==> config.mk <==
export PLATFORM = asap7
export DESIGN_NAME = pp_seq_accumulator_flat
export DESIGN_NICKNAME = d
export VERILOG_FILES = /design/src/rtl/pp_seq_accumulator_if.sv /design/src/rtl/pp_seq_accumulator.sv /design/src/flat_wrapper.sv
export SDC_FILE = /design/constraint.sdc
export NUM_CORES = 1
export LEC_CHECK = 0
export BUFFER_PORTS_ARGS = -buffer_cell BUFx2_ASAP7_75t_R
export CAP_MARGIN = 30
export CORE_ASPECT_RATIO = 0.9
export CORE_MARGIN = 1.2
export CORE_UTILIZATION = 35
export CORNER = BC
export CTS_CLUSTER_DIAMETER = 20
export DETAILED_ROUTE_END_ITERATION = 8
export SETUP_SLACK_MARGIN = 50.0
export SLEW_MARGIN = 20
export SYNTH_ARGS = -nofsm -noshare
export SYNTH_HDL_FRONTEND = slang
export SYNTH_SLANG_ARGS = --single-unit
==> constraint.sdc <==
# times in ps, capacitances in fF
create_clock -name clk -period 430 [get_ports clk]
set_input_delay 86 -clock clk [delete_from_list [all_inputs] [get_ports clk]]
set_output_delay 86 -clock clk [all_outputs]
set_load 1 [all_outputs]
==> src/rtl/pp_seq_accumulator_if.sv <==
// Handshake bundle between the partial-product generator, the sequential accumulator
// and the multiplier result register.
interface pp_seq_accumulator_if #(
  parameter int unsigned N = 8
);
  localparam int unsigned PPW  = 2 * N - 1;
  localparam int unsigned OUTW = 2 * N;

  logic [N*PPW-1:0] pp_flat;
  logic             in_valid;
  logic             in_ready;
  logic [OUTW-1:0]  product;
  logic             out_valid;
  logic             out_ready;
  logic             busy;

  // Producer side: offers partial-product sets and consumes the product.
  modport master (
    output pp_flat, in_valid, out_ready,
    input  in_ready, product, out_valid, busy
  );

  // Accumulator side.
  modport slave (
    input  pp_flat, in_valid, out_ready,
    output in_ready, product, out_valid, busy
  );
endinterface

==> src/rtl/pp_seq_accumulator.sv <==
// Sequential reduction of N partial products into a 2N-bit product under valid/ready.
// Optional macro PP_ACC_DUAL_EN adds two partial products per cycle (N must be even).
module pp_seq_accumulator #(
  parameter int unsigned N = 8
) (
  input  logic                 clk,
  input  logic                 rst,
  pp_seq_accumulator_if.slave  bus
);
  localparam int unsigned PPW  = 2 * N - 1;
  localparam int unsigned OUTW = 2 * N;
  localparam int unsigned CW   = (N > 1) ? $clog2(N) : 1;

  if (N < 2) begin : g_bad_n
    $error("pp_seq_accumulator: N must be >= 2");
  end

`ifdef PP_ACC_DUAL_EN
  if ((N % 2) != 0) begin : g_odd_n
    $error("pp_seq_accumulator: PP_ACC_DUAL_EN requires even N");
  end
  localparam logic [CW-1:0] LAST = CW'(N / 2 - 1);
`else
  localparam logic [CW-1:0] LAST = CW'(N - 1);
`endif

  typedef enum logic [1:0] {
    S_IDLE  = 2'd0,
    S_ACCUM = 2'd1,
    S_DONE  = 2'd2
  } state_e;

  state_e              state_q, state_d;
  logic [CW-1:0]       cnt_q, cnt_d;
  logic [OUTW-1:0]     acc_q, acc_d;
  logic [OUTW-1:0]     product_q, product_d;
  logic                out_valid_q, out_valid_d;
  logic                in_ready_q, in_ready_d;
  logic                busy_q, busy_d;
  logic [PPW-1:0]      pp_q [N];
  logic [PPW-1:0]      pp_d [N];
  logic [OUTW-1:0]     sum_c;

  // Adder: one or two zero-extended slices per cycle.
`ifdef PP_ACC_DUAL_EN
  logic [CW-1:0] lo_idx_c, hi_idx_c;
  assign lo_idx_c = CW'({cnt_q, 1'b0});
  assign hi_idx_c = CW'({cnt_q, 1'b1});
  assign sum_c    = acc_q + OUTW'(pp_q[lo_idx_c]) + OUTW'(pp_q[hi_idx_c]);
`else
  assign sum_c    = acc_q + OUTW'(pp_q[cnt_q]);
`endif

  always_ff @(posedge clk) begin
    if (rst) begin
      state_q     <= S_IDLE;
      cnt_q       <= '0;
      acc_q       <= '0;
      product_q   <= '0;
      out_valid_q <= 1'b0;
      in_ready_q  <= 1'b1;
      busy_q      <= 1'b0;
      for (int unsigned k = 0; k < N; k++) pp_q[k] <= '0;
    end else begin
      state_q     <= state_d;
      cnt_q       <= cnt_d;
      acc_q       <= acc_d;
      product_q   <= product_d;
      out_valid_q <= out_valid_d;
      in_ready_q  <= in_ready_d;
      busy_q      <= busy_d;
      for (int unsigned k = 0; k < N; k++) pp_q[k] <= pp_d[k];
    end
  end

  // Next state; outputs are computed for the next cycle so they leave as flops.
  always_comb begin
    state_d     = state_q;
    cnt_d       = cnt_q;
    acc_d       = acc_q;
    product_d   = product_q;
    out_valid_d = out_valid_q;
    in_ready_d  = in_ready_q;
    busy_d      = busy_q;
    for (int unsigned k = 0; k < N; k++) pp_d[k] = pp_q[k];

    unique case (state_q)
      S_IDLE: begin
        if (bus.in_valid && in_ready_q) begin
          for (int unsigned k = 0; k < N; k++) pp_d[k] = bus.pp_flat[k*PPW +: PPW];
          acc_d      = '0;
          cnt_d      = '0;
          state_d    = S_ACCUM;
          in_ready_d = 1'b0;
          busy_d     = 1'b1;
        end
      end
      S_ACCUM: begin
        acc_d = sum_c;
        cnt_d = cnt_q + CW'(1);
        if (cnt_q == LAST) begin
          state_d     = S_DONE;
          busy_d      = 1'b0;
          out_valid_d = 1'b1;
          product_d   = sum_c;
        end
      end
      S_DONE: begin
        if (bus.out_ready) begin
          state_d     = S_IDLE;
          out_valid_d = 1'b0;
          in_ready_d  = 1'b1;
        end
      end
      default: begin
        state_d     = S_IDLE;
        out_valid_d = 1'b0;
        in_ready_d  = 1'b1;
        busy_d      = 1'b0;
      end
    endcase
  end

  assign bus.in_ready  = in_ready_q;
  assign bus.product   = product_q;
  assign bus.out_valid = out_valid_q;
  assign bus.busy      = busy_q;
endmodule
==> src/flat_wrapper.sv <==
// flat-port wrapper written by rule: the top's interface ports become plain ports
module pp_seq_accumulator_flat 
#(
  parameter int unsigned N = 8
)
  (clk, rst, bus_pp_flat, bus_in_valid, bus_out_ready, bus_in_ready, bus_product, bus_out_valid, bus_busy);
  pp_seq_accumulator_if #(.N(N)) bus_i ();
  input  logic clk;
  input  logic rst;
  input wire logic [$bits(bus_i.pp_flat)-1:0] bus_pp_flat;
  input wire logic [$bits(bus_i.in_valid)-1:0] bus_in_valid;
  input wire logic [$bits(bus_i.out_ready)-1:0] bus_out_ready;
  output wire logic [$bits(bus_i.in_ready)-1:0] bus_in_ready;
  output wire logic [$bits(bus_i.product)-1:0] bus_product;
  output wire logic [$bits(bus_i.out_valid)-1:0] bus_out_valid;
  output wire logic [$bits(bus_i.busy)-1:0] bus_busy;
  assign bus_i.pp_flat = bus_pp_flat;
  assign bus_i.in_valid = bus_in_valid;
  assign bus_i.out_ready = bus_out_ready;
  assign bus_in_ready = bus_i.in_ready;
  assign bus_product = bus_i.product;
  assign bus_out_valid = bus_i.out_valid;
  assign bus_busy = bus_i.busy;
  pp_seq_accumulator #(.N(N)) u_core (.clk(clk), .rst(rst), .bus(bus_i));
endmodule
### Word-level counts from Yosys, hierarchy flattened

Memory sizes are Yosys's and may differ from the RTL's. A register that Yosys moved wholly into a read port is not among the register bits.
Index checks and enable logic that the tools add are counted.

* add/sub/neg operators: 2
* equality and inequality tests: 8
* muxes and demuxes: 32
* bitwise logic cells: 11
* reduce and logical (&&, ||, !) cells: 10

Operator list (number)
* 2-to-1 mux 120 bit: 2
* 2-to-1 mux 15 bit: 8
* one-hot mux 16 bit (2 select lines): 1
* adder 16 x 15 -> 16 bit: 1
* 2-to-1 mux 16 bit: 1
* AND reduction 3 bit: 5
* 2-to-1 mux 1 bit: 9
* 2-to-1 mux 3 bit: 3
* one-hot mux 1 bit (3 select lines): 3
* OR 1 bit: 8
* 2-to-1 mux 2 bit: 3
* one-hot mux 2 bit (3 select lines): 1
* one-hot mux 3 bit (2 select lines): 1
* inequality test 2 x 1 -> 1 bit, second input constant: 2
* inequality test 2 bit, second input constant: 2
* AND reduction 2 bit: 2
* adder 3 x 1 -> 3 bit, second input constant: 1
* equality test 3 bit, second input constant: 1
* inverter 1 bit: 3
* equality test 2 x 1 -> 1 bit, second input constant: 1
* equality test 2 bit, second input constant: 1
* zero test 2 bit: 1
* nonzero test 2 bit: 1
* logical AND 1 bit: 1
* inequality test 1 bit, second input constant: 1

* flip-flop bits (word level): 40
* memory bits (writable): 120
* input bits: 124
* output and inout bits: 19
* logic and storage cells: 71
* memories kept: 1

Memory list
* u_core.pp_q: depth 8, bits a word 15, rd ports 1, clocked after memory_dff 1, write ports 8, line pp_seq_accumulator.sv:40 `logic [PPW-1:0] pp_q [N];`

### Depth between registers and ports, before layout

Gate-level depths: netlist of run 1.

* word-level depth: 5
* depth in mapped cells: 15
* gate-level depth less buffers: 13

### Worst setup path before layout of run 1

OpenSTA, ideal clock, no wires.

* path type: register -> register
* start: reg (tool-made name)
* end: reg u_core.acc_q[12]
* setup time: 8.9 ps
* arrival: 337.7 ps
* required time: 421.1 ps
* path slack: 83.4 ps
* cell stages (with the launch flop): 15
* buffers on the path: 2
* clock period less this slack: 346.6 ps
* cell sequence: DFFHQNx1 -> BUFx6f -> BUFx2 -> OA211x2 -> OR3x1 -> NAND2x1 -> OR2x2 -> FAx1 -> OA211x2 -> OR3x1 -> AO221x1 -> OA21x2 -> OA211x2 -> AND3x1 -> OR3x1

RTL lines
* end signal: assignment: line pp_seq_accumulator.sv:58 `acc_q <= '0;`
* end signal: assignment: line pp_seq_accumulator.sv:67 `acc_q <= acc_d;`
* end: declaration: line pp_seq_accumulator.sv:35 `logic [OUTW-1:0] acc_q, acc_d;`

==> summary.txt, run 1 <==
Status
  • Status: completed

Critical path
  • CP startpoint kind: flop
  • Cell chain of the critical path: BUFx6f -> NAND2x1 -> OA211x2 -> OR3x1 -> NAND2x1 -> FAx1 -> OA211x2 -> OR3x1 -> AO221x1 -> OA21x2 -> OA211x2 -> AND3x1 -> OR3x1
  • Worst-path fanout max: 18
  • Critical Path AT: around 430 ps
  • WS Path Type: reg -> reg
  • Crit path max-delay family: compound AO/OA/AOI/OAI gates
  • CP max stage delay: 66 ps
  • Critical-path top delay cell: DFFHQNx3
  • CP Capture Type: flop
  • Worst reg2reg setup slack: 63 ps
  • WP data required: 491 ps
  • CP bufs+invs: 1

Synth
  • Post-synthesis simple-gate area fraction: between 10% and 20%
  • Synth area leader: DFFHQNx1
  • Distinct cell type count after synthesis: 39
  • Share of the synthesized area in the top cell type: approximately two fifths
  • XOR/XNOR share of the synthesized area: 2.36%
  • Post-Syn Area: 117 um2
  • Most frequent cells after synthesis: INVx1 (166), DFFHQNx1 (163), AO22x1 (121)
  • Register area share after synthesis: 40.6%
  • Synthesized flop and latch total: between 150 and 200
  • Post-synthesis compound-gate area fraction: 29.4%
  • Cells after synthesis: 906
  • Post-synth ARST share: 0%
  • Synth Net Count: 1031
  • Main flop type after synthesis: DFFHQNx1
  • Adder-cell share of the synthesized area: 0.736%
  • Synth top area cells: DFFHQNx1 (41%), AO22x1 (14%), OA211x2 (6.6%)
  • Most numerous cell in the Yosys netlist: INVx1
  • Largest family of logic cells by synthesized area: compound AO/OA/AOI/OAI gates
  • Yosys Warn Count: 1
  • Syn Area/Cell: ~0.13 um2

Global routing
  • Largest net degree at the start of global routing: 56
  • GR Util All Layers: 7.66%
  • Gr ovfl total: 0
  • Grt M4 use: 3.19%
  • Vias in the first global route: 7587
  • First-pass GRT wire length: between 4000 and 5000 um
  • M3 Resource Use GR: 13.2%
  • GRT M2 Usage: 18.8%
  • Busiest layer in global routing: M2

Routing
  • Routed WL: 2750 um
  • Drc violations: 0
  • Routed vias: ~8400
  • Detailed Routing Iterations Pass 1: 4
  • Antenna viol nets, final: 0
  • Wirelength per Cell: approximately 2.4 um
  • Drt initial violations: 214
  • Routed vias/inst: 7.23

Timing
  • Tcrit/Tclk final: 85.2%
  • Setup Skew: 5.62 ps
  • RSZ-0062 raised after global routing: no
  • Final hold slack: 30.5 ps
  • Final Slew Violations: 0
  • Slew HR: 42.9%
  • Setup tns final: 0 ps
  • Worst-margin pin slew: 183 ps
  • Post-layout minimum cycle time: about 370 ps
  • Peak Freq: 2730 MHz
  • Final Hold Viols: 0
  • Final setup violation count: 0

Clock network
  • Post-CTS sizing: 0
  • Sink Count: 163
  • Max clock buf depth: 2
  • Clock-pin slew on the worst setup and hold paths: roughly 17 ps
  • Htree depth: 4
  • Num CTS Buffers: 17
  • Root Buffer: BUFx4
  • Clock latency on the worst-skew pair: ~66 ps
  • CTS tree: built

Power and ir drop
  • Psw: 0.411 mW
  • Sw Share: 28.5%
  • Int Power: 1.03 mW
  • Maximum vdd drop: between 0.003 and 0.004 V
  • P per Cell Area: 10700 nW/um2
  • Flop pwr share: 45.1%
  • Pleak: 84.0 nW
  • Power share of the clock group: 37.6%
  • Combinational share of power: 17.3%
  • Final Power: 1.44 mW

Floorplan
  • Die Width: 21.7 um
  • I/O pins: 143
  • Starting Density: 35.8%
  • Die height: 19.7 um
  • # rows: 63
  • Core Region: 327 um2
  • Die area: 428 um2

Final layout
  • Share of layout cells above drive strength 1: between 30% and 40%
  • Final #Nets: ~1200
  • Layout Utilization: 41.0%
  • Synth-to-layout area growth: 14.7%
  • Filler cell count: 1669
  • Antenna Cells: 0

Placement
  • Routability cong.: between 0.5 and 0.6
  • Hpwl dp: 2070 um
  • IO Port Bufs: 142

Flow run
  • Maxcap violations: 0

Hold path
  • Worst hold path class: in -> reg
[metrics by stage]
step | std cells | cell area (um2) | setup WS (ps)
detailed placement | 1131 | 128 | 53.8
floorplan | 906 | 117 | 83.4
CTS | 1163 | 134 | 54.5
global placement | 1131 | 128 | 57.1
global route | 1165 | 134 | 52.7
finish | 1165 | 134 | 63.5
[power by group through the flow]
stage	Sequential, mW	Clock, mW	Combinational, mW
global placement	0.669	0	0.246
CTS	0.651	0.548	0.247
global route	0.651	0.567	0.262
detailed placement	0.669	0	0.247
floorplan	0.665	0	0.201
finish	0.650	0.541	0.248
[kinds of logic (layout without fill, tap and decap cells)]
group / count (synthesis) / count (layout)
simple gates: 214 / 214
fa+ha+maj: 6 / 6
compound gates: 285 / 285
buf+inv: 221 / 354
flops: 163 / 163
xor+xnor: 17 / 17
[worst reg2reg max path, stage by stage, from the launching register on]
cell and delay, ps:
DFFHQNx3 66, BUFx6f 26, NAND2x1 11, OA211x2 28, OR3x1 27, NAND2x1 18
FAx1 23, OA211x2 31, OR3x1 23, AO221x1 25, OA21x2 22, OA211x2 29
AND3x1 15, OR3x1 20
[path summary, 6_finish.rpt]
check,startpoint,cells after the start,end
setup / recovery,flop,13,u_core.acc_q[12]$_SDFFE_PP0P_
hold / removal,bus_pp_flat[14],2,u_core.pp_q[0][14]$_SDFFCE_PN0P_
setup reg to reg,flop,13,u_core.acc_q[12]$_SDFFE_PP0P_
hold reg to reg,u_core.acc_q[7]$_SDFFE_PP0P_,1,u_core.acc_q[7]$_SDFFE_PP0P_
[placed cells by master, fill, tap and decap left out, types with 6 or more instances in the layout]
cell type  netlist  routed
BUFx3            3       7
NOR3x1           7       7
BUFx6f           2       6
NAND2x1         75      75
AND3x1          16      16
BUFx2           48     143
OAI22x1          9       9
OR3x1           46      46
AO21x1          41      41
XNOR2x2         13      13
AND2x2          30      30
AO32x1           6       6
INVx1          166     166
NOR2x1          22      21
AO22x1         121     121
OA211x2         66      66
OA21x2          14      14
OAI21x1          9       9
AOI21x1          9       9
DFFHQNx1       163     162
BUFx10           0      16
[flip-flops by register name (all words and copies together), names as in the netlist, named ones only]
name and cells:
u_core.pp_q 120, u_core.acc_q 16, u_core.bus.product 16, u_core.cnt_q 3, u_core.state_q 2, u_core.bus.busy 1, u_core.bus.in_ready 1, u_core.bus.out_valid 1
[layer usage]
layer	wire length, um	vias to the layer above
M3	1170	430
M4	236	103
M6	0	0
M5	122	0
M2	1230	4532
M1	-	3353
M7	0	-
[timing repair]
item,in CTS,in global routing
endpoints found under the setup margin,0,12
setup buffers,0,2
hold buffers,0,0
[cell type report]
cell class	count	area [um2]	area share (%)
Clock buffer	20	3.99	2.98
Clock inverter	12	1.91	1.42
Inverter	166	7.26	5.41
Multi-Input combinational cell	522	57.8	43.1
Sequential cell	163	47.6	35.5
Tap cell	126	3.67	2.74
Timing Repair Buffer	156	12.0	8.91
No activity file was read; power rests on OpenSTA's default activity.
==> run 2: changes to the inputs <==
--- a/config.mk
+++ b/config.mk
@@ -9,7 +9,7 @@
 export CAP_MARGIN = 30
 export CORE_ASPECT_RATIO = 0.9
 export CORE_MARGIN = 1.2
-export CORE_UTILIZATION = 35
+export CORE_UTILIZATION = 40
 export CORNER = BC
 export CTS_CLUSTER_DIAMETER = 20
 export DETAILED_ROUTE_END_ITERATION = 8
==> run 2 against run 1 <==
Net effect:
- sequential power about the same
- maximum frequency is essentially flat
- first-iteration DRC count fell by 7.9%
- clock skew decreased by 0.70 ps
- combinational power about the same
- largest cell class unchanged
- setup slack gained 0.12 ps
- clock power rose by 2%
- largest power group unchanged
- global-route usage rose by 0.63 points
- total power is 0.63% higher
- worst hold slack improved by 2.4 ps
==> summary.txt, run 2 (synthesis gave the netlist of run 1 again) <==
Critical path
  • CP Capture Type: flop
  • Critical-path top delay cell: DFFHQNx3
  • Worst-path fanout max: 19
  • WS Path Type: reg -> reg
  • Critical Path AT: about 430 ps
  • CP max stage delay: 73 ps
  • CP startpoint kind: flop
  • WP data required: roughly 490 ps
  • Cell chain of the critical path: BUFx6f -> OA211x2 -> OR3x1 -> NAND2x1 -> FAx1 -> OA211x2 -> OR3x1 -> AO221x1 -> OA21x2 -> OA211x2 -> AND3x1 -> OR3x1

Clock network
  • Clock-pin slew on the worst setup and hold paths: 16 ps
  • CTS tree: built
  • Htree depth: 4
  • Num CTS Buffers: 17
  • Clock latency on the worst-skew pair: between 60 and 70 ps
  • Hold buffer count at CTS: 0
  • Max clock buf depth: 2
  • Post-CTS sizing: 0
  • Root Buffer: BUFx4
  • Sink Count: 163

Final layout
  • Commonest non-fill, non-tap cells in the layout: INVx1 (166), DFFHQNx1 (162), BUFx2 (143)
  • Antenna Cells: 0
  • Commonest non-fill, non-tap cell in the layout: INVx1
  • Largest Register: u_core.pp_q
  • Layout Utilization: 46.9%
  • Synth-to-layout area growth: 14.6%
  • Share of layout cells above drive strength 1: 31.8%
  • Final #Nets: 1150
  • Largest register FFs: 120
  • Filler cell count: 1470

Power and ir drop
  • Psw: 0.411 mW
  • Maximum vdd drop: 0.00348 V
  • P per Cell Area: approximately 11000 nW/um2
  • Sw Share: 28.4%
  • Pleak: 83.6 nW
  • Int Power: 1.04 mW
  • Flop pwr share: 44.8%
  • Power share of the clock group: 38.2%
  • Combinational share of power: 17.0%

Floorplan
  • Core Region: approximately 290 um2
  • Die height: 18.6 um
  • Die area: 380 um2
  • I/O pins: between 100 and 150
  • # rows: 59
  • Die Width: approximately 20 um
  • Starting Density: 40.9%

Timing
  • Slew HR: 58.7%
  • Peak Freq: roughly 2700 MHz
  • Final Hold Viols: 0
  • Worst-margin pin slew: 132 ps
  • Final setup violation count: 0
  • Final Slew Violations: 0
  • RSZ-0062 raised after global routing: no
  • Setup Skew: just under 5 ps
  • Post-layout minimum cycle time: 366 ps
  • Setup tns final: 0 ps
  • Tcrit/Tclk final: 85.2%
  • Final hold slack: around 33 ps

Placement
  • IO Port Bufs: 142
  • Routability cong.: 0.554
  • Hpwl dp: 1970 um

Global routing
  • Vias in the first global route: 7583
  • GR Util All Layers: 8.29%
  • First-pass GRT wire length: 3980 um
  • Largest net degree at the start of global routing: 50
  • Gr ovfl total: 0

Routing
  • Antenna viol nets, final: 0
  • Routed vias: approximately 8400
  • Drc violations: 0
  • Routed WL: 2650 um
  • M4 wire length: 211 um
  • Drt initial violations: 197
  • DRT M2 WL: 1150 um
  • M3 WL: between 1000 and 1500 um
  • Wirelength per Cell: around 2.3 um
  • Detailed Routing Iterations Pass 1: 4
  • Routed vias/inst: 7.25

Hold path
  • Worst hold path class: in -> reg
  • Origin of the worst min-delay path: bus_pp_flat[78]

Flow run
  • Maxcap violations: 0

Status
  • Status: completed
[run 2: cell count changes in the layout (fill, tap and decap cells not counted), sizes merged]
| cell | change |
|---|---|
| BUF | -1 |
| CKINVDC | +1 |
| INV | -1 |
[run 2: worst paths after layout]
kind                                                        end  slack [ps]  depth (start not counted)
worst min-delay path            u_core.pp_q[5][3]$_SDFFCE_PN0P_          33                          2
worst max-delay path              u_core.acc_q[12]$_SDFFE_PP0P_          64                         12
worst min register to register     u_core.acc_q[7]$_SDFFE_PP0P_          36                          1
worst max register to register    u_core.acc_q[12]$_SDFFE_PP0P_          64                         12
[run 2: cell type report]
type	instances	area, um2	share of cell area (%)
timing repair buffer	155	11.7	8.75
clock buffer	20	4.11	3.07
clock inverter	12	2.10	1.57
sequential	163	47.6	35.5
tap	118	3.44	2.57
multi-input combinational	522	57.8	43.1
inverter	166	7.26	5.42
[run 2: critical path, delay by kind of cell (launching register included)]
family / cells / cell delay, ps
buffers and inverters: 1 / 28
DFF: 1 / 73
and+or+nand+nor: 5 / 100
adders and majority gates: 1 / 23
AOI/OAI and AO/OA: 5 / 131
[run 2: repair_timing]
| item | 4_1_cts | 5_1_grt |
|---|---|---|
| setup endpoints to repair | 0 | 4 |
| setup buffers | 0 | 1 |
| hold endpoints to repair | 0 | 0 |
[run 2: power groups by stage]
stage	clock (mW)	sequential [mW]	combinational, mW
floorplan	0	0.665	0.201
global placement	0	0.669	0.245
detailed placement	0	0.669	0.245
CTS	0.556	0.651	0.246
global route	0.574	0.651	0.259
finish	0.553	0.649	0.246
[run 2: per-stage QoR]
| stage | total power [mW] | area (um2) | worst slack [ps] | cells |
|---|---|---|---|---|
| floorplan | 0.866 | 117 | 83.4 | 906 |
| global placement | 0.914 | 128 | 60.6 | 1123 |
| detailed placement | 0.914 | 128 | 59.8 | 1123 |
| CTS | 1.45 | 134 | 61.6 | 1155 |
| global route | 1.48 | 134 | 52.1 | 1156 |
| finish | 1.45 | 134 | 63.6 | 1156 |
[run 2: per-layer routing]
layer  vias to the layer above  GRT usage, %  part of all wire, %
M1                        3352             -                    -
M2                        4559          20.3                   43
M3                         376          15.0                   44
M4                          92          2.96                  8.0
M5                           0          2.50                  4.0
M6                           0             0                    0
M7                           -             0                    0
==> run 3: changes to the inputs <==
--- a/config.mk
+++ b/config.mk
@@ -9,7 +9,7 @@
 export CAP_MARGIN = 30
 export CORE_ASPECT_RATIO = 0.9
 export CORE_MARGIN = 1.2
-export CORE_UTILIZATION = 40
+export CORE_UTILIZATION = 37
 export CORNER = BC
 export CTS_CLUSTER_DIAMETER = 20
 export DETAILED_ROUTE_END_ITERATION = 8
==> run 3 against run 2 <==
Net effect:
- die area grew 7.1%
- routed wire length grew 2.3%
- maximum frequency shrank 1.9%
- sequential cell count is the same
- sequential power is essentially flat
- via count shrank 1.1%
- final area grew 0.40%
- register-to-register slack lost 7 ps
- non-clock buffer count shrank 4
- sequential share of layout area shrank 0.14 points
- critical endpoint is now u_core.acc_q[11]$_SDFFE_PP0P_
- critical path type unchanged
- largest power group unchanged
- global-route usage shrank 0.42 points
- total power grew 2.3%
==> summary.txt, run 3 (synthesis gave the netlist of run 1 again) <==
Hold path
  • Worst hold path class: in -> reg
  • Origin of the worst min-delay path: bus_pp_flat[4]

Timing
  • Final Hold Viols: 0
  • Slew HR: 50.7%
  • Post-layout minimum cycle time: between 300 and 400 ps
  • Final setup violation count: 0
  • Peak Freq: 2680 MHz
  • Setup tns final: 0 ps
  • Tcrit/Tclk final: between 80% and 90%
  • Final worst-path setup slack: about 57 ps
  • Worst-margin pin slew: 158 ps
  • RSZ-0062 raised after global routing: no
  • Final Slew Violations: 0
  • Setup Skew: 5.36 ps

Critical path
  • CP Capture Type: flop
  • CP bufs+invs: 1
  • WS Path Type: reg -> reg
  • CP max stage delay: 74 ps
  • Crit path max-delay family: compound AO/OA/AOI/OAI gates
  • WP data required: 485 ps
  • Cell chain of the critical path: BUFx6f -> OA211x2 -> AO21x1 -> OR3x1 -> AO21x1 -> AO211x2 -> OA211x2 -> AOI21x1 -> XNOR2x1 -> AO32x1
  • Critical Path AT: between 400 and 500 ps
  • Worst-path fanout max: 50
  • CP startpoint kind: flop
  • Critical-path top delay cell: DFFHQNx3
  • Worst reg2reg setup slack: 57 ps

Clock network
  • Post-CTS sizing: 0
  • Hold buffer count at CTS: 0
  • Max clock buf depth: 2
  • Clock-pin slew on the worst setup and hold paths: roughly 18 ps
  • Root Buffer: BUFx4
  • CTS tree: built
  • Num CTS Buffers: 17
  • Setup bufs post-CTS: 0
  • Sink Count: 163
  • Htree depth: 4
  • Clock latency on the worst-skew pair: 65 ps

Routing
  • Routed vias: ~8300
  • Antenna viol nets, final: 0
  • Routed WL: 2710 um
  • Detailed Routing Iterations Pass 1: 4
  • Wirelength per Cell: 2.34 um
  • Drc violations: 0
  • Drt initial violations: 199
  • Routed vias/inst: 7.17

Global routing
  • Busiest layer in global routing: M2
  • GRT M2 Usage: between 10% and 20%
  • Grt M4 use: under 10%
  • GR Util All Layers: under 10%
  • Largest net degree at the start of global routing: 87
  • Vias in the first global route: around 7500
  • M3 Resource Use GR: 14.3%
  • First-pass GRT wire length: approximately 4000 um
  • Gr ovfl total: 0

Floorplan
  • Starting Density: 38.0%
  • Die area: between 400 and 500 um2
  • Die Width: 21.1 um
  • # rows: 61
  • I/O pins: about 140
  • Die height: 19.3 um
  • Core Region: 308 um2

Power and ir drop
  • P per Cell Area: approximately 11000 nW/um2
  • Maximum vdd drop: around 0.0034 V
  • Pleak: roughly 84 nW

Placement
  • Hpwl dp: roughly 2000 um
  • Dpl ws: around 64 ps
  • IO Port Bufs: around 140
  • Routability cong.: 0.548

Final layout
  • Commonest non-fill, non-tap cells in the layout: INVx1 (166), DFFHQNx1 (162), BUFx2 (143)
  • Share of layout cells above drive strength 1: 31.5%
  • Commonest non-fill, non-tap cell in the layout: INVx1
  • Antenna Cells: 0
  • Largest register FFs: 120
  • Synth-to-layout area growth: 15.0%
  • Final #Nets: 1146
  • Largest Register: u_core.pp_q

Status
  • Status: completed

Flow run
  • Maxcap violations: 0
run 3: cell types whose count changed in the layout (fill, tap and decap cells not counted), sizes merged:
cell     change
BUF          -4
INV          -2
CKINVDC      +2
run 3: layout make-up:
type,instances,area (um2)
fillers,1512,173
inverters,166,7.26
clock buffers,20,4.32
clock inverters,12,2.67
flip-flops and latches,163,47.6
well taps,122,3.56
multi-input cells,522,57.8
repair buffers,151,11.4
run 3: metal layers:
layer,routed length (um),part of all wire (%),vias to the layer above
M1,-,-,3343
M2,1200,44,4397
M3,1170,43,449
M4,218,8.1,98
M5,115,4.2,0
M6,0,0,0
M7,0,0,-
run 3: final timing paths:
check,cells past startpoint,endpoint
hold / removal,2,u_core.pp_q[0][4]$_SDFFCE_PN0P_
setup reg to reg,10,u_core.acc_q[11]$_SDFFE_PP0P_
setup / recovery,10,u_core.acc_q[11]$_SDFFE_PP0P_
hold reg to reg,1,u_core.acc_q[7]$_SDFFE_PP0P_
run 3: metrics by stage:
| stage | cells | power, mW | util, % | cell area, um2 | hold WS [ps] |
|---|---|---|---|---|---|
| floorplan | 906 | 0.866 | - | 117 | 34.5 |
| global route | 1156 | 1.52 | 43.7 | 135 | 28.2 |
| CTS | 1156 | 1.49 | 43.7 | 135 | 29.9 |
| detailed placement | 1124 | 0.914 | 41.4 | 128 | 36.7 |
| global placement | 1124 | 0.914 | 41.4 | 128 | 36.0 |
| finish | 1156 | 1.48 | 43.7 | 135 | 30.4 |
run 3: power by group:
part | internal, mW | total (mW) | switching [mW]
Combinational | 0.117 | 0.246 | 0.129
Clock | 0.312 | 0.586 | 0.274
Sequential | 0.627 | 0.649 | 0.0222
